Note: the PDK is modified. The flow below ran on ASAP7 with modified .lib files, in which the cells' delays, pin capacitances and power were randomly rescaled. The results are therefore not those of the original ASAP7. The other PDK files (.lef, .gds, wire RC) are unchanged.

===== src/rtl/dct_fifo_pkg.sv =====
// dct_fifo_pkg
// Shared definitions for the DCT inter-stage FIFO:
//   - default word width and RAM depth
//   - level_width(): bits needed to count 0..DEPTH+1 words
//   - legality helpers used by the elaboration checks in fifo_level
package dct_fifo_pkg;

    localparam int DEFAULT_WIDTH = 8;
    localparam int DEFAULT_DEPTH = 64;

    // Capacity is DEPTH words of RAM plus one in the output register.
    function automatic int level_width(input int depth);
        return $clog2(depth + 2);
    endfunction

    function automatic bit is_pow2(input int n);
        return (n >= 2) && ((n & (n - 1)) == 0);
    endfunction

    function automatic bit levels_ok(input int ae, input int af, input int depth);
        return (ae < af) && (af <= depth + 1);
    endfunction

endpackage


===== src/rtl/fifo_level_if.sv =====
// fifo_level_if
// Bundles the producer side (i_*), consumer side (o_*), flush and status
// flags of fifo_level.
//   slave  : the FIFO itself
//   master : the environment driving writes, acks and flush
interface fifo_level_if #(
    parameter int WIDTH = dct_fifo_pkg::DEFAULT_WIDTH,
    parameter int DEPTH = dct_fifo_pkg::DEFAULT_DEPTH
);
    localparam int LW = dct_fifo_pkg::level_width(DEPTH);

    logic             i_flush;
    logic [WIDTH-1:0] i_data;
    logic             i_stb;
    logic             i_ack;
    logic [WIDTH-1:0] o_data;
    logic             o_stb;
    logic             o_ack;
    logic [LW-1:0]    o_level;
    logic             o_full;
    logic             o_empty;
    logic             o_afull;
    logic             o_aempty;
    logic             o_ovf;

    modport slave (
        input  i_flush, i_data, i_stb, o_ack,
        output i_ack, o_data, o_stb, o_level, o_full, o_empty, o_afull, o_aempty, o_ovf
    );

    modport master (
        output i_flush, i_data, i_stb, o_ack,
        input  i_ack, o_data, o_stb, o_level, o_full, o_empty, o_afull, o_aempty, o_ovf
    );
endinterface


===== src/rtl/fifo_ram.sv =====
// fifo_ram
// Simple dual-port RAM, WIDTH x DEPTH, written synchronously and read through
// an enabled output register so it maps onto block RAM with its output reg.
//   clk, rst          : clock, asynchronous reset (output register only)
//   wr_en/wr_addr/wr_data : write port
//   rd_en/rd_addr     : read port; rd_data updates on the edge where rd_en=1
module fifo_ram #(
    parameter int WIDTH = 8,
    parameter int DEPTH = 64,
    localparam int AW   = $clog2(DEPTH)
) (
    input  logic             clk,
    input  logic             rst,
    input  logic             wr_en,
    input  logic [AW-1:0]    wr_addr,
    input  logic [WIDTH-1:0] wr_data,
    input  logic             rd_en,
    input  logic [AW-1:0]    rd_addr,
    output logic [WIDTH-1:0] rd_data
);
    logic [WIDTH-1:0] mem [DEPTH];
    logic [WIDTH-1:0] rd_data_q;
    logic [WIDTH-1:0] rd_data_d;

    always_ff @(posedge clk) begin
        if (wr_en) begin
            mem[wr_addr] <= wr_data;
        end
    end

    // Holds the last word when not enabled: the consumer keeps seeing it.
    always_comb begin
        rd_data_d = rd_data_q;
        if (rd_en) begin
            rd_data_d = mem[rd_addr];
        end
    end

    always_ff @(posedge clk or posedge rst) begin
        if (rst) begin
            rd_data_q <= '0;
        end else begin
            rd_data_q <= rd_data_d;
        end
    end

    assign rd_data = rd_data_q;
endmodule


===== src/rtl/fifo_level.sv =====
// fifo_level
// Synchronous FIFO with strobe/ack handshake on both sides, a full-depth RAM
// plus one registered output word, occupancy count, programmable
// almost-full/almost-empty flags, synchronous flush and sticky overflow.
//   CLK  : clock, rising edge
//   RST  : asynchronous active-high reset
//   bus  : fifo_level_if.slave -- i_data/i_stb/i_ack write side,
//          o_data/o_stb/o_ack read side, i_flush, o_level and status flags
module fifo_level
    import dct_fifo_pkg::*;
#(
    parameter int WIDTH    = DEFAULT_WIDTH,
    parameter int DEPTH    = DEFAULT_DEPTH,
    parameter int AF_LEVEL = DEPTH - 4,
    parameter int AE_LEVEL = 4
) (
    input  logic         CLK,
    input  logic         RST,
    fifo_level_if.slave  bus
);
    localparam int AW = $clog2(DEPTH);
    localparam int PW = AW + 1;
    localparam int LW = level_width(DEPTH);

    if (!is_pow2(DEPTH)) begin : g_bad_depth
        $error("fifo_level: DEPTH must be a power of two >= 2");
    end
    if (!levels_ok(AE_LEVEL, AF_LEVEL, DEPTH)) begin : g_bad_levels
        $error("fifo_level: need AE_LEVEL < AF_LEVEL <= DEPTH+1");
    end
    if (WIDTH < 1) begin : g_bad_width
        $error("fifo_level: WIDTH must be >= 1");
    end

    logic [PW-1:0] wptr_q, wptr_d;
    logic [PW-1:0] rptr_q, rptr_d;
    logic          o_stb_q, o_stb_d;
    logic          ovf_q, ovf_d;
    logic [PW-1:0] ram_cnt;
    logic          ram_full;
    logic          wr_en;
    logic          ld;
    logic [LW-1:0] level;

    always_comb begin
        // One extra pointer bit distinguishes full from empty, so every
        // RAM entry is usable.
        ram_cnt  = wptr_q - rptr_q;
        ram_full = (ram_cnt == PW'(DEPTH));
        // Gated by RST so nothing looks accepted while state is held in reset.
        wr_en    = bus.i_stb & ~ram_full & ~bus.i_flush & ~RST;
        // Refill the output register when it is empty or being taken now.
        ld       = (ram_cnt != '0) & (~o_stb_q | bus.o_ack) & ~bus.i_flush;
    end

    always_comb begin
        wptr_d  = wptr_q;
        rptr_d  = rptr_q;
        o_stb_d = o_stb_q;
        ovf_d   = ovf_q;
        if (bus.i_flush) begin
            wptr_d  = '0;
            rptr_d  = '0;
            o_stb_d = 1'b0;
            ovf_d   = 1'b0;
        end else begin
            if (wr_en) begin
                wptr_d = wptr_q + PW'(1);
            end
            if (ld) begin
                rptr_d  = rptr_q + PW'(1);
                o_stb_d = 1'b1;
            end else if (o_stb_q & bus.o_ack) begin
                o_stb_d = 1'b0;
            end
            if (bus.i_stb & ram_full) begin
                ovf_d = 1'b1;
            end
        end
    end

    always_ff @(posedge CLK or posedge RST) begin
        if (RST) begin
            wptr_q  <= '0;
            rptr_q  <= '0;
            o_stb_q <= 1'b0;
            ovf_q   <= 1'b0;
        end else begin
            wptr_q  <= wptr_d;
            rptr_q  <= rptr_d;
            o_stb_q <= o_stb_d;
            ovf_q   <= ovf_d;
        end
    end

    fifo_ram #(
        .WIDTH (WIDTH),
        .DEPTH (DEPTH)
    ) u_ram (
        .clk     (CLK),
        .rst     (RST),
        .wr_en   (wr_en),
        .wr_addr (wptr_q[AW-1:0]),
        .wr_data (bus.i_data),
        .rd_en   (ld),
        .rd_addr (rptr_q[AW-1:0]),
        .rd_data (bus.o_data)
    );

    // Status is decoded from registered state only.
    assign level        = LW'(ram_cnt) + LW'(o_stb_q);
    assign bus.i_ack    = wr_en;
    assign bus.o_stb    = o_stb_q;
    assign bus.o_level  = level;
    assign bus.o_full   = ram_full;
    assign bus.o_empty  = (level == '0);
    assign bus.o_afull  = (level >= LW'(AF_LEVEL));
    assign bus.o_aempty = (level <= LW'(AE_LEVEL));
    assign bus.o_ovf    = ovf_q;
endmodule


===== src/flat_wrapper.sv =====
// flat-port wrapper written by rule: the top's interface ports become plain ports
module fifo_level_flat import dct_fifo_pkg::*;
#(
    parameter int WIDTH    = DEFAULT_WIDTH,
    parameter int DEPTH    = DEFAULT_DEPTH,
    parameter int AF_LEVEL = DEPTH - 4,
    parameter int AE_LEVEL = 4
)
  (CLK, RST, bus_i_flush, bus_i_data, bus_i_stb, bus_o_ack, bus_i_ack, bus_o_data, bus_o_stb, bus_o_level, bus_o_full, bus_o_empty, bus_o_afull, bus_o_aempty, bus_o_ovf);
  fifo_level_if #(.WIDTH(WIDTH), .DEPTH(DEPTH)) bus_i ();
  input  logic CLK;
  input  logic RST;
  input wire logic [$bits(bus_i.i_flush)-1:0] bus_i_flush;
  input wire logic [$bits(bus_i.i_data)-1:0] bus_i_data;
  input wire logic [$bits(bus_i.i_stb)-1:0] bus_i_stb;
  input wire logic [$bits(bus_i.o_ack)-1:0] bus_o_ack;
  output wire logic [$bits(bus_i.i_ack)-1:0] bus_i_ack;
  output wire logic [$bits(bus_i.o_data)-1:0] bus_o_data;
  output wire logic [$bits(bus_i.o_stb)-1:0] bus_o_stb;
  output wire logic [$bits(bus_i.o_level)-1:0] bus_o_level;
  output wire logic [$bits(bus_i.o_full)-1:0] bus_o_full;
  output wire logic [$bits(bus_i.o_empty)-1:0] bus_o_empty;
  output wire logic [$bits(bus_i.o_afull)-1:0] bus_o_afull;
  output wire logic [$bits(bus_i.o_aempty)-1:0] bus_o_aempty;
  output wire logic [$bits(bus_i.o_ovf)-1:0] bus_o_ovf;
  assign bus_i.i_flush = bus_i_flush;
  assign bus_i.i_data = bus_i_data;
  assign bus_i.i_stb = bus_i_stb;
  assign bus_i.o_ack = bus_o_ack;
  assign bus_i_ack = bus_i.i_ack;
  assign bus_o_data = bus_i.o_data;
  assign bus_o_stb = bus_i.o_stb;
  assign bus_o_level = bus_i.o_level;
  assign bus_o_full = bus_i.o_full;
  assign bus_o_empty = bus_i.o_empty;
  assign bus_o_afull = bus_i.o_afull;
  assign bus_o_aempty = bus_i.o_aempty;
  assign bus_o_ovf = bus_i.o_ovf;
  fifo_level #(.WIDTH(WIDTH), .DEPTH(DEPTH), .AF_LEVEL(AF_LEVEL), .AE_LEVEL(AE_LEVEL)) u_core (.CLK(CLK), .RST(RST), .bus(bus_i));
endmodule

===== config.mk =====
export PLATFORM = asap7
export DESIGN_NAME = fifo_level_flat
export DESIGN_NICKNAME = d
export VERILOG_FILES = /design/src/rtl/dct_fifo_pkg.sv /design/src/rtl/fifo_level_if.sv /design/src/rtl/fifo_ram.sv /design/src/rtl/fifo_level.sv /design/src/flat_wrapper.sv
export SDC_FILE = /design/constraint.sdc
export NUM_CORES = 1
export LEC_CHECK = 0
export ABC_AREA = 1
export BUFFER_PORTS_ARGS = -buffer_cell BUFx2_ASAP7_75t_R
export CAP_MARGIN = 40
export CORE_ASPECT_RATIO = 0.8
export CORE_MARGIN = 3
export CORE_UTILIZATION = 34
export CORNER = TC
export CTS_CLUSTER_SIZE = 16
export DETAILED_ROUTE_END_ITERATION = 16
export SETUP_SLACK_MARGIN = 30.0
export SYNTH_ARGS = -nofsm -noshare
export SYNTH_HDL_FRONTEND = slang
export SYNTH_SLANG_ARGS = --single-unit
export TC_NLDM_LIB_FILES = /design/modified/asap7sc7p5t_AO_RVT_TT_nldm_211120.lib /design/modified/asap7sc7p5t_INVBUF_RVT_TT_nldm_220122.lib /design/modified/asap7sc7p5t_OA_RVT_TT_nldm_211120.lib /design/modified/asap7sc7p5t_SIMPLE_RVT_TT_nldm_211120.lib /design/modified/asap7sc7p5t_SEQ_RVT_TT_nldm_220123.lib

===== constraint.sdc =====
# times in ps, capacitances in fF
create_clock -name CLK -period 545 [get_ports CLK]
set_input_delay 54.5 -clock CLK [delete_from_list [all_inputs] [get_ports CLK]]
set_output_delay 54.5 -clock CLK [all_outputs]
set_load 2 [all_outputs]

===== asap7_excerpts/config.mk =====
# Excerpt of asap7/config.mk
# A value set with ?= is a default, which the design's own settings replace.
export DONT_USE_CELLS          = *x1p*_ASAP7* *xp*_ASAP7*
export DONT_USE_CELLS          += SDF* ICG*
export IO_PLACER_H             ?= M4
export IO_PLACER_V             ?= M5
export MIN_ROUTING_LAYER       ?= M2
export MIN_CLK_ROUTING_LAYER   ?= M4
export MAX_ROUTING_LAYER       ?= M7

===== asap7_excerpts/tech.lef =====
# Excerpt of asap7/lef/asap7_tech_1x_201209.lef
LAYER M1
  TYPE ROUTING ;
  DIRECTION VERTICAL ;
  PITCH 0.036 ;
  WIDTH 0.018 ;
END M1
LAYER M2
  TYPE ROUTING ;
  DIRECTION HORIZONTAL ;
  WIDTH 0.018 ;
  PITCH 0.045 0.036 ;
END M2
LAYER M3
  TYPE ROUTING ;
  DIRECTION VERTICAL ;
  PITCH 0.036 ;
  WIDTH 0.018 ;
END M3
LAYER M4
  TYPE ROUTING ;
  DIRECTION HORIZONTAL ;
  PITCH 0.048 ;
  WIDTH 0.024 ;
END M4
LAYER M5
  TYPE ROUTING ;
  DIRECTION VERTICAL ;
  PITCH 0.048 ;
  WIDTH 0.024 ;
END M5
LAYER M6
  TYPE ROUTING ;
  DIRECTION HORIZONTAL ;
  PITCH 0.064 ;
  WIDTH 0.032 ;
END M6
LAYER M7
  TYPE ROUTING ;
  DIRECTION VERTICAL ;
  PITCH 0.064 ;
  WIDTH 0.032 ;
  TYPE ROUTING ;
  DIRECTION VERTICAL ;
END M7
# Excerpt of asap7/lef/asap7sc7p5t_28_R_1x_220121a.lef
SITE asap7sc7p5t
  CLASS CORE ;
  SIZE 0.054 BY 0.270 ;
END asap7sc7p5t

===== asap7_excerpts/setRC.tcl =====
# Excerpt of asap7/setRC.tcl
# kohm/um and fF/um, for estimates until the routed wires are extracted.
set_layer_rc -layer M2 -resistance 4.62311E-02 -capacitance 1.84542E-01
set_layer_rc -layer M3 -resistance 3.63251E-02 -capacitance 1.53955E-01
set_layer_rc -layer M4 -resistance 2.03083E-02 -capacitance 1.89434E-01
set_layer_rc -layer M5 -resistance 1.93005E-02 -capacitance 1.71593E-01
set_layer_rc -layer M6 -resistance 1.18619E-02 -capacitance 1.76146E-01
set_layer_rc -layer M7 -resistance 1.25311E-02 -capacitance 1.47030E-01
set_wire_rc -signal -resistance 3.23151E-02 -capacitance 1.73323E-01
set_wire_rc -clock -resistance 5.13971E-02 -capacitance 1.44549E-01

===== asap7_excerpts/modified/cells.lib =====
/* modified .lib (not the original values) */
/* Excerpt of the modified library that the flow read. It holds, for a selection of cell families,
   the type with the most total area after synthesis of run 1. Some cells of the worst setup path
   after synthesis of run 1 are included. Delay tables are given for some arcs of that path, cut to
   the rows and columns near its slews and loads. Where several tables fit an arc's edges, the
   slowest sets its delay; tables that set no delay on this path are left out. Further tables are
   examples, with their first few index points only. All files have the units and conditions of the
   first. Other cells, attributes and tables are omitted. */
/* /design/modified/asap7sc7p5t_AO_RVT_TT_nldm_211120.lib (modified) */
library (asap7sc7p5t_AO_RVT_TT_nldm_211120) {
  delay_model : table_lookup;
  capacitive_load_unit (1,ff);
  leakage_power_unit : "1pW";
  time_unit : "1ps";
  voltage_unit : "1V";
  nom_voltage : 0.7;
  lu_table_template (delay_template_7x7_x1) {
    variable_1 : input_net_transition;
    variable_2 : total_output_net_capacitance;
  }
  power_lut_template (power_template_7x7_x1) {
    variable_1 : input_transition_time;
    variable_2 : total_output_net_capacitance;
  }
  cell (AOI21x1_ASAP7_75t_R) {
    area : 0.11664;
    leakage_power () {
      value : 64.7491;
    }
    pin (Y) {
      direction : output;
      function : "(!A1 * !B) + (!A2 * !B)";
      timing () {
        related_pin : "A2";
        timing_sense : negative_unate;
        timing_type : combinational;
        cell_fall (delay_template_7x7_x1) {
          index_1 ("10, 20, 40, 80");
          index_2 ("0.72, 1.44, 2.88");
          values ( \
            "5.9562, 7.35187, 10.0893", \
            "7.23683, 8.81852, 11.6825", \
            "9.16133, 11.0744, 14.4096", \
            "11.7283, 14.2496, 18.4321" \
          );
        }
      }
      internal_power () {
        related_pin : "B";
        when : "(!A1 * !A2)";
        rise_power (power_template_7x7_x1) {
          index_1 ("5, 10");
          index_2 ("0.36, 0.72, 1.44");
          values ( \
            "0.213072, 0.216387, 0.220433", \
            "0.208246, 0.21237, 0.2161" \
          );
        }
      }
    }
    pin (A1) {
      direction : input;
      capacitance : 0.934517;
      rise_capacitance : 0.923017;
      fall_capacitance : 0.934517;
    }
    pin (A2) {
      direction : input;
      capacitance : 0.809163;
      rise_capacitance : 0.809163;
      fall_capacitance : 0.808471;
    }
    pin (B) {
      direction : input;
      capacitance : 0.952871;
      rise_capacitance : 0.952871;
      fall_capacitance : 0.951216;
    }
  }
}
/* /design/modified/asap7sc7p5t_INVBUF_RVT_TT_nldm_220122.lib (modified) */
library (asap7sc7p5t_INVBUF_RVT_TT_nldm_211120) {
  lu_table_template (delay_template_7x7_x1) {
    variable_1 : input_net_transition;
    variable_2 : total_output_net_capacitance;
  }
  power_lut_template (power_template_7x7_x1) {
    variable_1 : input_transition_time;
    variable_2 : total_output_net_capacitance;
  }
  cell (BUFx2_ASAP7_75t_R) {
    area : 0.0729;
    leakage_power () {
      value : 98.2267;
    }
    pin (Y) {
      direction : output;
      function : "A";
    }
    pin (A) {
      direction : input;
      capacitance : 0.379338;
      rise_capacitance : 0.379338;
      fall_capacitance : 0.379303;
    }
  }
  cell (BUFx6f_ASAP7_75t_R) {
    area : 0.1458;
    pin (Y) {
      direction : output;
      function : "A";
      timing () {
        related_pin : "A";
        timing_sense : positive_unate;
        timing_type : combinational;
        cell_fall (delay_template_7x7_x1) {
          index_1 ("5, 10, 20, 40");
          index_2 ("2.88, 5.76");
          values ( \
            "13.4774, 15.3887", \
            "15.0329, 16.9458", \
            "18.0713, 19.9571", \
            "23.1826, 25.162" \
          );
        }
      }
    }
    pin (A) {
      direction : input;
      capacitance : 0.854038;
      rise_capacitance : 0.8532;
      fall_capacitance : 0.854038;
    }
  }
  cell (INVx1_ASAP7_75t_R) {
    area : 0.04374;
    leakage_power () {
      value : 31.2069;
    }
    pin (Y) {
      direction : output;
      function : "!A";
      timing () {
        related_pin : "A";
        timing_sense : negative_unate;
        timing_type : combinational;
        cell_fall (delay_template_7x7_x1) {
          index_1 ("10, 20, 40");
          index_2 ("0.72, 1.44");
          values ( \
            "7.55876, 9.95641", \
            "9.90398, 13.1068", \
            "13.0036, 17.4661" \
          );
        }
      }
      internal_power () {
        related_pin : "A";
        rise_power (power_template_7x7_x1) {
          index_1 ("5, 10, 20");
          index_2 ("0.72, 1.44");
          values ( \
            "0.0620038, 0.0636261", \
            "0.0592809, 0.0608114", \
            "0.0583262, 0.0592936" \
          );
        }
      }
    }
    pin (A) {
      direction : input;
      capacitance : 0.477345;
      rise_capacitance : 0.477345;
      fall_capacitance : 0.477128;
    }
  }
}
/* /design/modified/asap7sc7p5t_OA_RVT_TT_nldm_211120.lib (modified) */
library (asap7sc7p5t_OA_RVT_TT_nldm_211120) {
  lu_table_template (delay_template_7x7_x1) {
    variable_1 : input_net_transition;
    variable_2 : total_output_net_capacitance;
  }
  cell (OAI21x1_ASAP7_75t_R) {
    area : 0.11664;
    leakage_power () {
      value : 78.4476;
    }
    pin (Y) {
      direction : output;
      function : "(!A1 * !A2) + (!B)";
      timing () {
        related_pin : "A1";
        timing_sense : negative_unate;
        timing_type : combinational;
        cell_rise (delay_template_7x7_x1) {
          index_1 ("5, 10");
          index_2 ("0.72, 1.44, 2.88");
          values ( \
            "10.0217, 12.786, 18.2721", \
            "11.4931, 14.2852, 19.8059" \
          );
        }
      }
    }
    pin (A1) {
      direction : input;
      capacitance : 0.823176;
      rise_capacitance : 0.823176;
      fall_capacitance : 0.811817;
    }
    pin (A2) {
      direction : input;
      capacitance : 0.704848;
      rise_capacitance : 0.704848;
      fall_capacitance : 0.704792;
    }
    pin (B) {
      direction : input;
      capacitance : 0.925511;
      rise_capacitance : 0.923927;
      fall_capacitance : 0.925511;
    }
  }
}
/* /design/modified/asap7sc7p5t_SIMPLE_RVT_TT_nldm_211120.lib (modified) */
library (asap7sc7p5t_SIMPLE_RVT_TT_nldm_211120) {
  lu_table_template (delay_template_7x7_x1) {
    variable_1 : input_net_transition;
    variable_2 : total_output_net_capacitance;
  }
  cell (AND3x1_ASAP7_75t_R) {
    area : 0.08748;
    leakage_power () {
      value : 62.4712;
    }
    pin (Y) {
      direction : output;
      function : "(A * B * C)";
      timing () {
        related_pin : "A";
        timing_sense : positive_unate;
        timing_type : combinational;
        cell_rise (delay_template_7x7_x1) {
          index_1 ("5, 10");
          index_2 ("0.72, 1.44, 2.88");
          values ( \
            "24.3126, 28.511, 35.6912", \
            "25.7509, 30.0019, 37.0995" \
          );
        }
      }
    }
    pin (A) {
      direction : input;
      capacitance : 0.418726;
      rise_capacitance : 0.418262;
      fall_capacitance : 0.418726;
    }
    pin (B) {
      direction : input;
      capacitance : 0.392641;
      rise_capacitance : 0.392641;
      fall_capacitance : 0.384182;
    }
    pin (C) {
      direction : input;
      capacitance : 0.392126;
      rise_capacitance : 0.392126;
      fall_capacitance : 0.382887;
    }
  }
  cell (FAx1_ASAP7_75t_R) {
    area : 0.20412;
    leakage_power () {
      value : 131.557;
    }
    pin (CON) {
      direction : output;
      function : "(!A * !B) + (!A * !CI) + (!B * !CI)";
      timing () {
        related_pin : "CI";
        timing_sense : negative_unate;
        timing_type : combinational;
        when : "(!A * B)";
        cell_rise (delay_template_7x7_x1) {
          index_1 ("10, 20");
          index_2 ("0.72, 1.44");
          values ( \
            "15.0542, 19.4082", \
            "17.3177, 21.7371" \
          );
        }
      }
    }
    pin (SN) {
      direction : output;
      function : "(A * B * !CI) + (A * !B * CI) + (!A * B * CI) + (!A * !B * !CI)";
    }
    pin (A) {
      direction : input;
      capacitance : 1.60772;
      rise_capacitance : 1.6045;
      fall_capacitance : 1.60772;
    }
    pin (B) {
      direction : input;
      capacitance : 1.7571;
      rise_capacitance : 1.75636;
      fall_capacitance : 1.7571;
    }
    pin (CI) {
      direction : input;
      capacitance : 1.31512;
      rise_capacitance : 1.31322;
      fall_capacitance : 1.31512;
    }
  }
  cell (NAND2x1_ASAP7_75t_R) {
    area : 0.08748;
    leakage_power () {
      value : 62.9525;
    }
    pin (Y) {
      direction : output;
      function : "(!A) + (!B)";
      timing () {
        related_pin : "A";
        timing_sense : negative_unate;
        timing_type : combinational;
        cell_rise (delay_template_7x7_x1) {
          index_1 ("5, 10, 20");
          index_2 ("0.72, 1.44, 2.88");
          values ( \
            "9.85825, 12.6742, 18.1667", \
            "11.4879, 14.3963, 19.8704", \
            "14.9632, 17.8168, 23.3587" \
          );
        }
      }
    }
    pin (A) {
      direction : input;
      capacitance : 0.980281;
      rise_capacitance : 0.980281;
      fall_capacitance : 0.944431;
    }
    pin (B) {
      direction : input;
      capacitance : 0.980428;
      rise_capacitance : 0.978955;
      fall_capacitance : 0.980428;
    }
  }
  cell (NOR2x1_ASAP7_75t_R) {
    area : 0.08748;
    leakage_power () {
      value : 41.0314;
    }
    pin (Y) {
      direction : output;
      function : "(!A * !B)";
    }
    pin (A) {
      direction : input;
      capacitance : 0.720979;
      rise_capacitance : 0.693895;
      fall_capacitance : 0.720979;
    }
    pin (B) {
      direction : input;
      capacitance : 0.73237;
      rise_capacitance : 0.73237;
      fall_capacitance : 0.730591;
    }
  }
  cell (NOR2x2_ASAP7_75t_R) {
    area : 0.1458;
    pin (Y) {
      direction : output;
      function : "(!A * !B)";
      timing () {
        related_pin : "B";
        timing_sense : negative_unate;
        timing_type : combinational;
        cell_rise (delay_template_7x7_x1) {
          index_1 ("10, 20");
          index_2 ("1.44, 2.88");
          values ( \
            "7.81386, 10.17", \
            "9.81828, 12.6479" \
          );
        }
      }
    }
    pin (A) {
      direction : input;
      capacitance : 1.39017;
      rise_capacitance : 1.3411;
      fall_capacitance : 1.39017;
    }
    pin (B) {
      direction : input;
      capacitance : 1.4766;
      rise_capacitance : 1.4766;
      fall_capacitance : 1.47133;
    }
  }
  cell (OR2x2_ASAP7_75t_R) {
    area : 0.08748;
    leakage_power () {
      value : 109.636;
    }
    pin (Y) {
      direction : output;
      function : "(A) + (B)";
      timing () {
        related_pin : "A";
        timing_sense : positive_unate;
        timing_type : combinational;
        cell_rise (delay_template_7x7_x1) {
          index_1 ("5, 10, 20");
          index_2 ("1.44, 2.88, 5.76");
          values ( \
            "18.1294, 21.4352, 27.3488", \
            "19.858, 23.1794, 29.0957", \
            "23.1576, 26.4361, 32.35" \
          );
        }
      }
    }
    pin (A) {
      direction : input;
      capacitance : 0.3395;
      rise_capacitance : 0.331957;
      fall_capacitance : 0.3395;
    }
    pin (B) {
      direction : input;
      capacitance : 0.348912;
      rise_capacitance : 0.348912;
      fall_capacitance : 0.348105;
    }
  }
  cell (TIEHIx1_ASAP7_75t_R) {
    area : 0.04374;
    leakage_power () {
      value : 0.350733;
    }
    pin (H) {
      direction : output;
      function : "1";
    }
  }
  cell (XOR2x2_ASAP7_75t_R) {
    area : 0.16038;
    leakage_power () {
      value : 122.04;
    }
    pin (Y) {
      direction : output;
      function : "(A * !B) + (!A * B)";
      timing () {
        related_pin : "A";
        timing_sense : negative_unate;
        timing_type : combinational;
        when : "B";
        cell_rise (delay_template_7x7_x1) {
          index_1 ("10, 20");
          index_2 ("1.44, 2.88");
          values ( \
            "21.2928, 23.6899", \
            "23.3441, 25.7156" \
          );
        }
      }
    }
    pin (A) {
      direction : input;
      capacitance : 0.616961;
      rise_capacitance : 0.562228;
      fall_capacitance : 0.616961;
    }
    pin (B) {
      direction : input;
      capacitance : 0.651261;
      rise_capacitance : 0.651261;
      fall_capacitance : 0.646106;
    }
  }
}
/* /design/modified/asap7sc7p5t_SEQ_RVT_TT_nldm_220123.lib (modified) */
library (asap7sc7p5t_SEQ_RVT_TT_nldm_220123) {
  lu_table_template (delay_template_7x7) {
    variable_1 : input_net_transition;
    variable_2 : total_output_net_capacitance;
  }
  power_lut_template (passive_power_template_7x1) {
    variable_1 : input_transition_time;
  }
  cell (DFFASRHQNx1_ASAP7_75t_R) {
    area : 0.37908;
    pin (QN) {
      direction : output;
      function : "IQN";
      timing () {
        related_pin : "CLK";
        timing_sense : non_unate;
        timing_type : rising_edge;
        cell_rise (delay_template_7x7) {
          index_1 ("5, 10");
          index_2 ("0.72, 1.44");
          values ( \
            "47.696, 52.5195", \
            "49.3, 54.1219" \
          );
        }
      }
    }
    pin (CLK) {
      direction : input;
      capacitance : 0.337916;
      rise_capacitance : 0.337916;
      fall_capacitance : 0.3366;
    }
    pin (D) {
      direction : input;
      capacitance : 0.410026;
      rise_capacitance : 0.410026;
      fall_capacitance : 0.407891;
    }
    pin (RESETN) {
      direction : input;
      capacitance : 0.540047;
      rise_capacitance : 0.540047;
      fall_capacitance : 0.538247;
    }
    pin (SETN) {
      direction : input;
      capacitance : 0.787999;
      rise_capacitance : 0.786385;
      fall_capacitance : 0.787999;
    }
    ff (IQN,IQNN) {
      clear : "!SETN";
      clocked_on : "CLK";
      next_state : "!D";
      preset : "!RESETN";
    }
  }
  cell (DFFHQNx1_ASAP7_75t_R) {
    area : 0.2916;
    leakage_power () {
      value : 89.5974;
    }
    pin (QN) {
      direction : output;
      function : "IQN";
    }
    pin (CLK) {
      direction : input;
      capacitance : 0.346557;
      rise_capacitance : 0.346361;
      fall_capacitance : 0.346557;
      internal_power () {
        when : "(!D * !QN)";
        fall_power (passive_power_template_7x1) {
          index_1 ("5, 10");
          values ( \
            "0.372994, 0.370763" \
          );
        }
      }
    }
    pin (D) {
      direction : input;
      capacitance : 0.40794;
      rise_capacitance : 0.40794;
      fall_capacitance : 0.405665;
    }
    ff (IQN,IQNN) {
      clocked_on : "CLK";
      next_state : "!D";
    }
  }
}

# results with the modified .lib
Cells and area after synthesis of run 1, for the excerpt's cell types.
Instances and area: DFFHQNx1 (number 512, area of all instances 149.299 µm²); AOI21x1 (number 1215, area of all instances 141.718 µm²); INVx1 (number 681, area of all instances 29.787 µm²); NOR2x1 (number 169, area of all instances 14.784 µm²); BUFx2 (number 158, area of all instances 11.518 µm²); NAND2x1 (number 111, area of all instances 9.710 µm²); DFFASRHQNx1 (number 24, area of all instances 9.098 µm²); NOR2x2 (number 62, area of all instances 9.040 µm²); BUFx6f (number 37, area of all instances 5.395 µm²); OAI21x1 (number 43, area of all instances 5.016 µm²); XOR2x2 (number 27, area of all instances 4.330 µm²); AND3x1 (number 16, area of all instances 1.400 µm²); FAx1 (number 1, area of all instances 0.204 µm²); OR2x2 (number 1, area of all instances 0.087 µm²); TIEHIx1 (number 1, area of all instances 0.044 µm²); types not in the excerpt (18) (number 410, area of all instances 49.645 µm²); total (number 3468, area of all instances 441.074 µm²).

Worst setup path after synthesis of run 1, arc by arc. Ideal clock, no wire load.

Path type: register -> output. Clock arrival at the launching flip-flop: 0.0 ps.

Arc by arc: DFFASRHQNx1 (arc CLK->QN, edges rise->rise, input transition 0.0 ps, output load 0.45 fF, cell delay 44.3 ps, output arrival 44.3 ps); BUFx3 (arc A->Y, edges rise->rise, input transition 15.2 ps, output load 5.07 fF, cell delay 20.7 ps, output arrival 65.0 ps); INVx2 (arc A->Y, edges rise->fall, input transition 16.2 ps, output load 2.31 fF, cell delay 10.4 ps, output arrival 75.4 ps); NOR2x2 (arc B->Y, edges fall->rise, input transition 11.2 ps, output load 2.75 fF, cell delay 10.3 ps, output arrival 85.6 ps); INVx2 (arc A->Y, edges rise->fall, input transition 15.8 ps, output load 2.45 fF, cell delay 10.6 ps, output arrival 96.2 ps); FAx1 (arc CI->CON, edges fall->rise, input transition 11.6 ps, output load 1.13 fF, cell delay 17.9 ps, output arrival 114.1 ps); INVx1 (arc A->Y, edges rise->fall, input transition 32.0 ps, output load 0.94 fF, cell delay 13.0 ps, output arrival 127.1 ps); NAND2x1 (arc A->Y, edges fall->rise, input transition 13.9 ps, output load 0.81 fF, cell delay 13.2 ps, output arrival 140.3 ps); AOI21x1 (arc A2->Y, edges rise->fall, input transition 14.4 ps, output load 1.43 fF, cell delay 8.0 ps, output arrival 148.2 ps); XOR2x2 (arc A->Y, edges fall->rise, input transition 10.1 ps, output load 2.45 fF, cell delay 23.0 ps, output arrival 171.2 ps); INVx2 (arc A->Y, edges rise->fall, input transition 10.7 ps, output load 2.11 fF, cell delay 8.5 ps, output arrival 179.7 ps); NOR3x2 (arc C->Y, edges fall->rise, input transition 9.4 ps, output load 7.00 fF, cell delay 19.5 ps, output arrival 199.3 ps); AOI21x1 (arc A2->Y, edges rise->fall, input transition 31.1 ps, output load 2.59 fF, cell delay 12.6 ps, output arrival 211.8 ps); BUFx6f (arc A->Y, edges fall->fall, input transition 16.7 ps, output load 5.76 fF, cell delay 19.0 ps, output arrival 230.8 ps); BUFx3 (arc A->Y, edges fall->fall, input transition 9.6 ps, output load 9.28 fF, cell delay 24.0 ps, output arrival 254.8 ps).

Data arrival time: 254.8 ps. Required time: 490.5 ps. Setup slack: 235.7 ps.

# results with the modified .lib
==> results of run 1 <==
==> cell families (layout without fill, tap and decap cells) <==
group | count (synthesis) | after routing | synth area share [%]
AO/OA/AOI/OAI | 1611 | 1611 | 43.1
XOR/XNOR | 34 | 34 | 1.24
AND/OR/NAND/NOR | 370 | 370 | 8.33
buffers and inverters | 915 | 837 | 11.4
other | 1 | 24 | 0.00992
adder cells (fa/ha/maj) | 1 | 1 | 0.0463
flip-flops | 536 | 536 | 35.9
==> critical path, delay by kind of cell (launching register included) <==
kind	cells	cell delay (ps)
buf+inv	6	128
fa+ha+maj	1	16
flops	1	71
xor+xnor	1	20
simple gates	3	43
compound gates	2	44
==> worst max path at each step <==
stage	end	depth (start not counted)	start
after floorplan	bus_i_ack	14	u_core.wptr_q[0]
after global placement	u_core.u_ram.mem[21][3]	16	u_core.wptr_q[0]
after detailed placement	bus_i_ack	13	u_core.wptr_q[0]
after CTS	bus_i_ack	13	u_core.wptr_q[0]
after global routing	bus_i_ack	13	u_core.wptr_q[0]
final	bus_i_ack	13	u_core.wptr_q[0]
==> where the power goes <==
part	leakage [nW]	internal (W)	switching [W]
Sequential	45.2	0.000792	0.0000134
Clock	14.5	0.000270	0.000349
Combinational	139	0.000325	0.000690
Total	199	0.00139	0.00105
==> routing by layer <==
metal  vias up  wire [µm]
M1       11200          -
M2       17100       4580
M3        1283       5000
M4         124        875
M5           4        170
M6           0          1
M7           -          0
==> per-stage QoR <==
step           total power, W  worst slack, ps
6_report              0.00244             49.4
5_1_grt               0.00254             43.1
4_1_cts               0.00245             35.6
3_5_place_dp          0.00184              124
3_3_place_gp          0.00183              128
2_1_floorplan         0.00163              236
==> layout make-up <==
cell class | instances | area (µm²) | area share (%)
multi-input cells | 2016 | 232 | 50.9
flip-flops and latches | 536 | 158 | 34.7
inverters | 691 | 30.7 | 6.74
clock buffers | 45 | 12.6 | 2.77
repair buffers | 98 | 11.4 | 2.51
well taps | 296 | 8.63 | 1.89
clock inverters | 3 | 1.05 | 0.230
tie cells | 24 | 1.05 | 0.230
==> state kept, by name, indices dropped and copies added, names as in the netlist <==
| signal | flops |
|---|---|
| u_core.wptr_q | 7 |
| u_core.u_ram.mem | 512 |
| u_core.bus.o_ovf | 1 |
| u_core.bus.o_stb | 1 |
| u_core.rptr_q | 7 |
| u_core.u_ram.rd_data | 8 |
==> cells in the mapped netlist, drive strengths merged <==
| cell | number |
|---|---|
| AOI21 | 1215 |
| INV | 691 |
| DFFHQN | 512 |
| NOR2 | 231 |
| AO21 | 225 |
| BUF | 224 |
| NAND2 | 112 |
| AOI221 | 81 |
| OAI21 | 43 |
| AOI22 | 40 |
| XOR2 | 27 |
| DFFASRHQN | 24 |
| AND3 | 16 |
| NOR3 | 7 |
| XNOR2 | 7 |
| AOI211 | 6 |
| AND2 | 2 |
| FA | 1 |
| NAND3 | 1 |
| OA21 | 1 |
| OR2 | 1 |
| TIEHI | 1 |
==> repair_timing <==
item,4_1_cts,5_1_grt
endpoints found under the hold margin,16,0
setup endpoints to repair,0,1
hold buffers,4,0
setup buffers,0,2
resized for setup,0,5
==> flow_metrics.env, run 1 <==
export IMPL_die_y_um=38.2
export IMPL_io_pins=35
export IMPL_synth_seq_area_share_pct=35.9
export IMPL_cts_sinks=536
export IMPL_slew_limit_headroom_pct=12.8
export IMPL_first_pass_grt_wire_length_um=15600
export IMPL_final_layout_size_suffix_gt1_share_pct=7.79
export IMPL_synth_top_cell_area_share_pct=33.8
export IMPL_wl_per_cell_um=2.86
export IMPL_fin_util_pct=35.6
export IMPL_place_detailed_instances=3653
export IMPL_layout_commonest_cell="AOI21x1"
export IMPL_finish_cell_count_without_fillers=3709
export IMPL_vdd_ir_drop_max_mv=2.70
export IMPL_clk_latency_ps=77
export IMPL_cap_viol_max_count=0
export IMPL_fmax_mhz=2020
export IMPL_core_area_um2=1280
export IMPL_crit_reg2reg_launch="u_core.wptr_q[0]"
export IMPL_globalRouteTotalUtil_pct=7.00
export IMPL_final_setup_viol_count=0
export IMPL_ff2ff_path_depth=15
export IMPL_filler_cell_count=6004
export IMPL_tritoncts_num_buffers=39
export IMPL_place_detailed_hpwl_um=6800
export IMPL_finalCritPeriodShare_pct=90.9
export IMPL_tightestPinTransition_ps=279
export IMPL_synth_area_top_cells="DFFHQNx1, AOI21x1, INVx1, AO21x1, AOI221x1"
export IMPL_final_cell_mix="AOI21x1, INVx1, DFFHQNx1"
export IMPL_finalCriticalPeriod_ps=496
export IMPL_synth_area_um2=441
export IMPL_first_global_vias=25000
export IMPL_status="complete, no violations"
export IMPL_tritoncts="built"
export IMPL_finalHoldViolations=0
export IMPL_type_of_the_setup_path_with_the_least_slack="reg -> out"
export IMPL_antenna_cells=0
export IMPL_cp_common_cell="INVx2"
export IMPL_layout_area_overhead_vs_synth_pct=3.45
export IMPL_p_per_area_nw_per_um2=5340
export IMPL_htreeDepth=2
export IMPL_clock_path_buffers=3
export IMPL_yosysTopAreaCell="DFFHQNx1"
export IMPL_clock_tree_root_cell="BUFx8"
export IMPL_slowest_stage="DFFASRHQNx1"
export IMPL_timing_clock_skew_ps=8.00
export IMPL_post_synth_num_cell_types=33
export IMPL_final_design_area_no_fill_um2=456
export IMPL_cp_required_ps=491
export IMPL_num_rows=118
export IMPL_end_kind="primary output"
export IMPL_overflow_left_after_global_routing=0
export IMPL_globalRoutem3Util_pct=13.4
export IMPL_path_clk_slew_ps=11
export IMPL_drt_initial_drc_count=538
export IMPL_drt_pass1_iterations=4
export IMPL_r2r_setup_slk_ps=109
export IMPL_final_hold_worst_slack_ps=11.5
export IMPL_gp_congestion=0.564
export IMPL_worstHoldPathType="in -> async"
export IMPL_rsz_0062_raised_after_global_routing="false"
export IMPL_die_area_um2=1770
export IMPL_critical_path_startpoint_type="flip-flop"
export IMPL_remaining_drc_errors=0
export IMPL_route_detailed_vias_per_inst=8.00
export IMPL_use_m4_pct=1.69
export IMPL_portBuffers=34
export IMPL_drtAntennaViolNets=0
export IMPL_global_route_peak_usage_layer="M2"
export IMPL_synth_area_per_cell_um2=0.127
export IMPL_initial_utilization_pct=34.4
export IMPL_synth_seq_cells=536
export IMPL_synthCells=3468
export IMPL_worstPathCellList="INVx2, NOR2x2, INVx2, FAx1, INVx1, NAND2x1, AOI21x1, XOR2x2, INVx2, NOR3x2, AOI21x1, BUFx12f, BUFx2"
export IMPL_timing_critical_path_arrival_ps=441
export IMPL_totalWireLength_um=10600
export IMPL_power_leakage_nw=199
export IMPL_grt_m2_usage_pct=17.9
export IMPL_maxSlewViolCount=0
export IMPL_grt_start_max_net_pins=108
export IMPL_max_stage_delay_ps=71
export IMPL_count_of_nets_after_finishing=3420
export IMPL_critical_path_peak_fanout=75
export IMPL_placed_area_um2=441
export IMPL_worst_r2r_endpoint="u_core.u_ram.mem[10][5]"
export IMPL_floorplan_die_width_um=46.3
export IMPL_synthesis_yosys_warnings=1
export IMPL_num_vias=29700
export IMPL_totalNegativeSetupSlack_ps=0
Note: power is estimated with default switching activity, not from simulation.
==> run 2, diff against run 1 <==
--- a/config.mk
+++ b/config.mk
@@ -10,7 +10,7 @@
 export CAP_MARGIN = 40
 export CORE_ASPECT_RATIO = 0.8
 export CORE_MARGIN = 3
-export CORE_UTILIZATION = 34
+export CORE_UTILIZATION = 45
 export CORNER = TC
 export CTS_CLUSTER_SIZE = 16
 export DETAILED_ROUTE_END_ITERATION = 16
==> constraint.sdc (replaced) <==
# times in ps, capacitances in fF
create_clock -name CLK -period 616 [get_ports CLK]
set_input_delay 61.6 -clock CLK [delete_from_list [all_inputs] [get_ports CLK]]
set_output_delay 61.6 -clock CLK [all_outputs]
set_load 2 [all_outputs]
# results with the modified .lib
==> flow_metrics.env, run 2 (same netlist as run 1, synthesis figures left out) <==
export IMPL_totalWireLength_um=10800
export IMPL_wl_per_cell_um=2.95
export IMPL_route_layer_m2_wl_um=4460
export IMPL_htreeDepth=2
export IMPL_power_switching_share_pct=43.2
export IMPL_type_of_the_setup_path_with_the_least_slack="reg -> out"
export IMPL_tritoncts="built"
export IMPL_switchingPower_w=0.000929
export IMPL_final_layout_size_suffix_gt1_share_pct=7.63
export IMPL_overflow_left_after_global_routing=0
export IMPL_totalNegativeSetupSlack_ps=0
export IMPL_tritoncts_num_buffers=39
export IMPL_timing_clock_skew_ps=6.52
export IMPL_drtAntennaViolNets=0
export IMPL_seq_power_share_pct=33.2
export IMPL_cts_hold_buffers=1
export IMPL_die_area_um2=1390
export IMPL_intPower_w=0.00122
export IMPL_post_place_ws_ps=138
export IMPL_m4WireLength_um=938
export IMPL_num_vias=30500
export IMPL_combinationalPowerShare_pct=42.0
export IMPL_maxSlewViolCount=0
export IMPL_final_setup_viol_count=0
export IMPL_crit_reg2reg_launch="u_core.rptr_q[4]"
export IMPL_path_clk_slew_ps=11
export IMPL_count_of_nets_after_finishing=3414
export IMPL_antenna_cells=0
export IMPL_first_pass_grt_wire_length_um=15900
export IMPL_drt_initial_drc_count=504
export IMPL_io_pins=35
export IMPL_first_global_vias=26500
export IMPL_rsz_0062_raised_after_global_routing="false"
export IMPL_cp_required_ps=554
export IMPL_finalCritPeriodShare_pct=78.0
export IMPL_timing_critical_path_from="u_core.rptr_q[4]"
export IMPL_clock_tree_root_cell="BUFx8"
export IMPL_globalRouteTotalUtil_pct=9.10
export IMPL_slew_limit_headroom_pct=19.1
export IMPL_initial_utilization_pct=45.8
export IMPL_route_detailed_vias_per_inst=8.31
export IMPL_cap_viol_max_count=0
export IMPL_proportion_of_power_drawn_by_the_clock_network_pct=24.8
export IMPL_min_delay_start="bus_i_flush"
export IMPL_final_design_area_no_fill_um2=454
export IMPL_cts_sinks=536
export IMPL_timing_critical_path_arrival_ps=419
export IMPL_num_rows=102
export IMPL_gp_congestion=0.588
export IMPL_tightestPinTransition_ps=259
export IMPL_cts_resized=0
export IMPL_largest_register="u_core.u_ram.mem"
export IMPL_finalHoldViolations=0
export IMPL_dr_wl_m3_um=5210
export IMPL_drt_pass1_iterations=4
export IMPL_die_y_um=34.0
export IMPL_power_leakage_nw=197
export IMPL_critical_path_startpoint_type="flip-flop"
export IMPL_grt_start_max_net_pins=123
export IMPL_placed_area_um2=440
export IMPL_clock_path_buffers=3
export IMPL_layout_area_overhead_vs_synth_pct=2.86
export IMPL_fmax_mhz=2080
export IMPL_largest_register_ffs=512
export IMPL_floorplan_die_width_um=41.0
export IMPL_status="complete, no violations"
export IMPL_finalCriticalPeriod_ps=480
export IMPL_core_area_um2=962
export IMPL_layout_commonest_cell="AOI21x1"
export IMPL_p_per_area_nw_per_um2=4740
export IMPL_place_detailed_hpwl_um=7190
export IMPL_post_route_worst_setup_slack_ps=136
export IMPL_vdd_ir_drop_max_mv=3.61
export IMPL_postCtsSetupRepairBufs=0
export IMPL_clk_latency_ps=75
export IMPL_critical_path_peak_fanout=20
export IMPL_portBuffers=34
export IMPL_final_cell_mix="AOI21x1, INVx1, DFFHQNx1"
export IMPL_end_kind="primary output"
export IMPL_remaining_drc_errors=0
export IMPL_worstHoldPathType="in -> reg"
==> run 2: changes by cell type in the layout (fill, tap and decap cells not counted) <==
cell and change:
BUFx12f +1, BUFx2 -4, BUFx24 -1, BUFx3 +4
BUFx4 +1, BUFx4f +1, BUFx6f -6, CKINVDCx6p67 -2
==> run 2: power by group through the flow <==
stage / Clock (W) / Combinational, W / Sequential (W)
CTS: 0.000537 / 0.000898 / 0.000714
finish: 0.000533 / 0.000904 / 0.000714
detailed placement: 0 / 0.000897 / 0.000729
global route: 0.000567 / 0.000947 / 0.000714
global placement: 0 / 0.000889 / 0.000728
floorplan: 0 / 0.000718 / 0.000725
==> run 2: area by class of cell <==
class,instances,area (µm²)
timing repair buffer,92,10.7
fill,4715,509
tap,256,7.46
multi-input combinational,2016,232
inverter,691,30.7
sequential,536,158
clock inverter,1,0.350
tie,24,1.05
clock buffer,47,12.5
==> run 2: stage by stage <==
stage	cells	total power [W]	hold WS [ps]	utilization, %
detailed placement	3613	0.00163	50.0	45.8
finish	3663	0.00215	11.5	47.1
global route	3663	0.00223	5.92	47.1
CTS	3662	0.00215	3.49	47.1
floorplan	3491	0.00144	48.6	-
global placement	3604	0.00162	49.7	45.5
==> run 2: worst max-delay path: stages (launching register included) <==
cell	delay [ps]
DFFASRHQNx1	49
BUFx3	35
INVx2	60
NOR2x1	26
AOI21x1	10
INVx1	10
AOI21x1	10
XNOR2x2	24
NOR2x2	17
AOI21x1	16
BUFx3	29
BUFx2	34
==> run 2: worst paths after layout <==
path                                                end  slack, ps  depth (start not counted)
worst max-delay path                          bus_i_ack        136                         11
worst min register to register  u_core.u_ram.mem[40][2]         50                          3
min in group asynchronous              u_core.bus.o_ovf         14                          3
max in group asynchronous              u_core.wptr_q[3]        582                          3
worst min-delay path                   u_core.rptr_q[5]         11                          2
worst max register to register  u_core.u_ram.mem[53][2]        138                         14
==> run 2: layer usage <==
metal	track usage [%]	vias to the layer above	part of all wire (%)
M4	1.70	127	8.7
M6	0	0	0
M7	0	-	0
M3	18.1	1625	48
M5	1.21	0	1.7
M2	22.9	17500	41
M1	-	11200	-
==> run 3, diff against run 2 <==
==> constraint.sdc (replaced) <==
# times in ps, capacitances in fF
create_clock -name CLK -period 420 [get_ports CLK]
set_input_delay 42 -clock CLK [delete_from_list [all_inputs] [get_ports CLK]]
set_output_delay 42 -clock CLK [all_outputs]
set_load 2 [all_outputs]
# results with the modified .lib
==> flow_metrics.env, run 3 (same netlist as run 1, synthesis figures left out) <==
export IMPL_status="complete, no violations"
export IMPL_clock_tree_root_cell="BUFx8"
export IMPL_path_clk_slew_ps=11
export IMPL_rsz_0062_raised_after_global_routing="true"
export IMPL_maxSlewViolCount=0
export IMPL_floorplan_die_width_um=41.0
export IMPL_end_kind="flip-flop"
export IMPL_clk_latency_ps=74
export IMPL_tritoncts="built"
export IMPL_p_per_area_nw_per_um2=6870
export IMPL_tritoncts_num_buffers=39
export IMPL_io_pins=35
export IMPL_portBuffers=34
export IMPL_finalHoldViolations=0
export IMPL_initial_utilization_pct=45.8
export IMPL_antenna_cells=0
export IMPL_num_vias=30400
export IMPL_layout_commonest_cell="AOI21x1"
export IMPL_layout_area_overhead_vs_synth_pct=4.52
export IMPL_place_detailed_instances=3681
export IMPL_num_rows=102
export IMPL_first_pass_grt_wire_length_um=16000
export IMPL_place_detailed_hpwl_um=7190
export IMPL_cap_viol_max_count=0
export IMPL_switchingPower_w=0.00136
export IMPL_first_global_vias=26800
export IMPL_timing_clock_skew_ps=6.75
export IMPL_grt_start_max_net_pins=101
export IMPL_wl_per_cell_um=2.88
export IMPL_gp_congestion=0.576
export IMPL_type_of_the_setup_path_with_the_least_slack="reg -> reg"
export IMPL_drt_pass1_iterations=4
export IMPL_critical_path_startpoint_type="flip-flop"
export IMPL_overflow_left_after_global_routing=0
export IMPL_final_hold_worst_slack_ps=7.66
export IMPL_cp_required_ps=486
export IMPL_combinationalPowerShare_pct=42.1
export IMPL_count_of_nets_after_finishing=3499
export IMPL_worstHoldPathType="in -> async"
export IMPL_die_area_um2=1390
export IMPL_largest_register_ffs=512
export IMPL_core_area_um2=962
export IMPL_drtAntennaViolNets=0
export IMPL_intPower_w=0.00181
export IMPL_largest_register="u_core.u_ram.mem"
export IMPL_route_detailed_vias_per_inst=8.11
export IMPL_cts_sinks=536
export IMPL_final_layout_size_suffix_gt1_share_pct=9.99
export IMPL_critical_path_peak_fanout=82
export IMPL_globalRouteTotalUtil_pct=9.11
export IMPL_fmax_mhz=2660
export IMPL_totalWireLength_um=10800
export IMPL_power_leakage_nw=208
export IMPL_clock_path_buffers=3
export IMPL_filler_cell_count=4804
export IMPL_totalNegativeSetupSlack_ps=0
export IMPL_htreeDepth=2
export IMPL_proportion_of_power_drawn_by_the_clock_network_pct=25.0
export IMPL_slew_limit_headroom_pct=24.9
export IMPL_drt_initial_drc_count=451
export IMPL_vdd_ir_drop_max_mv=4.23
export IMPL_seq_power_share_pct=32.9
export IMPL_power_switching_share_pct=42.9
export IMPL_tightestPinTransition_ps=240
export IMPL_die_y_um=34.0
export IMPL_final_setup_viol_count=0
export IMPL_remaining_drc_errors=0
export IMPL_timing_critical_path_arrival_ps=442
export IMPL_finalCritPeriodShare_pct=89.6
export IMPL_finalCriticalPeriod_ps=376
export IMPL_final_cell_mix="AOI21x1, INVx1, DFFHQNx1"
export IMPL_finish_cell_count_without_fillers=3750
==> run 3: cell types whose count changed in the layout (fill, tap and decap cells not counted), sizes merged <==
cell,previous run,this run
BUF,139,225
INV,691,693
CKINVDC,1,0
==> run 3: worst max-delay path, stage by stage (launching register included) <==
cell and delay, ps:
DFFASRHQNx1 56, INVx2 12, NOR2x2 9, INVx3 9
FAx1 22, INVx1 14, NAND2x1 15, AOI21x1 9
XOR2x2 20, INVx2 11, NOR3x2 10, AOI21x1 15
BUFx3 18, BUFx3 20, BUFx10 29, NOR2x2 32
AO21x1 19
==> run 3: worst paths after layout <==
check	from	endpoint	slack, ps	depth (start not counted)
worst max-delay path	u_core.wptr_q[0]	u_core.wptr_q[6]	44	16
worst min-delay path	RST	u_core.bus.o_stb	8	4
worst min register to register	u_core.u_ram.mem[28][1]	u_core.u_ram.mem[28][1]	50	3
min in group CLK	bus_i_data[3]	u_core.u_ram.mem[20][3]	9	3
worst max register to register	u_core.wptr_q[0]	u_core.wptr_q[6]	44	16
max in group asynchronous	RST	u_core.u_ram.rd_data[1]	385	4
==> run 3: power by group through the flow <==
stage / clock network [W] / registers [W] / logic [W]
floorplan: 0 / 0.00106 / 0.00105
global placement: 0 / 0.00107 / 0.00131
detailed placement: 0 / 0.00107 / 0.00132
CTS: 0.000799 / 0.00104 / 0.00133
global route: 0.000845 / 0.00104 / 0.00140
finish: 0.000791 / 0.00104 / 0.00133
==> run 3: through the flow <==
| step | instance area (µm²) | power, W | utilization, % | setup WS, ps |
|---|---|---|---|---|
| after floorplan | 442 | 0.00212 | - | 119 |
| final | 461 | 0.00317 | 47.9 | 43.8 |
| after detailed placement | 446 | 0.00238 | 46.3 | 39.8 |
| after global routing | 461 | 0.00329 | 47.9 | 28.8 |
| after global placement | 445 | 0.00237 | 46.2 | 43.8 |
| after CTS | 460 | 0.00317 | 47.8 | 30.2 |
==> run 3: layout make-up <==
cell class | instances | area, µm² | share of cell area (%)
tap | 256 | 7.46 | 1.62
inverter | 691 | 30.8 | 6.68
multi-input combinational | 2016 | 232 | 50.4
clock buffer | 48 | 13.0 | 2.81
timing repair buffer | 177 | 17.7 | 3.85
tie | 24 | 1.05 | 0.228
sequential | 536 | 158 | 34.4
clock inverter | 2 | 0.117 | 0.0253
==> run 3: timing repair <==
item	CTS	global route
gates cloned	0	1
gates resized for setup	9	6
pin swaps	5	5
hold endpoints to repair	36	0
setup buffers	10	2
hold buffers	6	0
setup endpoints to repair	4	9
==> run 3: per-layer routing <==
layer / share of wire, % / wire length, µm / vias to the layer above / global-route usage [%]
M7: 0 / 0 / - / 0
M6: 0 / 0 / 0 / 0
M5: 1.7 / 184 / 2 / 1.24
M4: 8.3 / 892 / 118 / 1.43
M3: 48 / 5210 / 1527 / 18.2
M2: 42 / 4520 / 17400 / 23.1
M1: - / - / 11300 / -
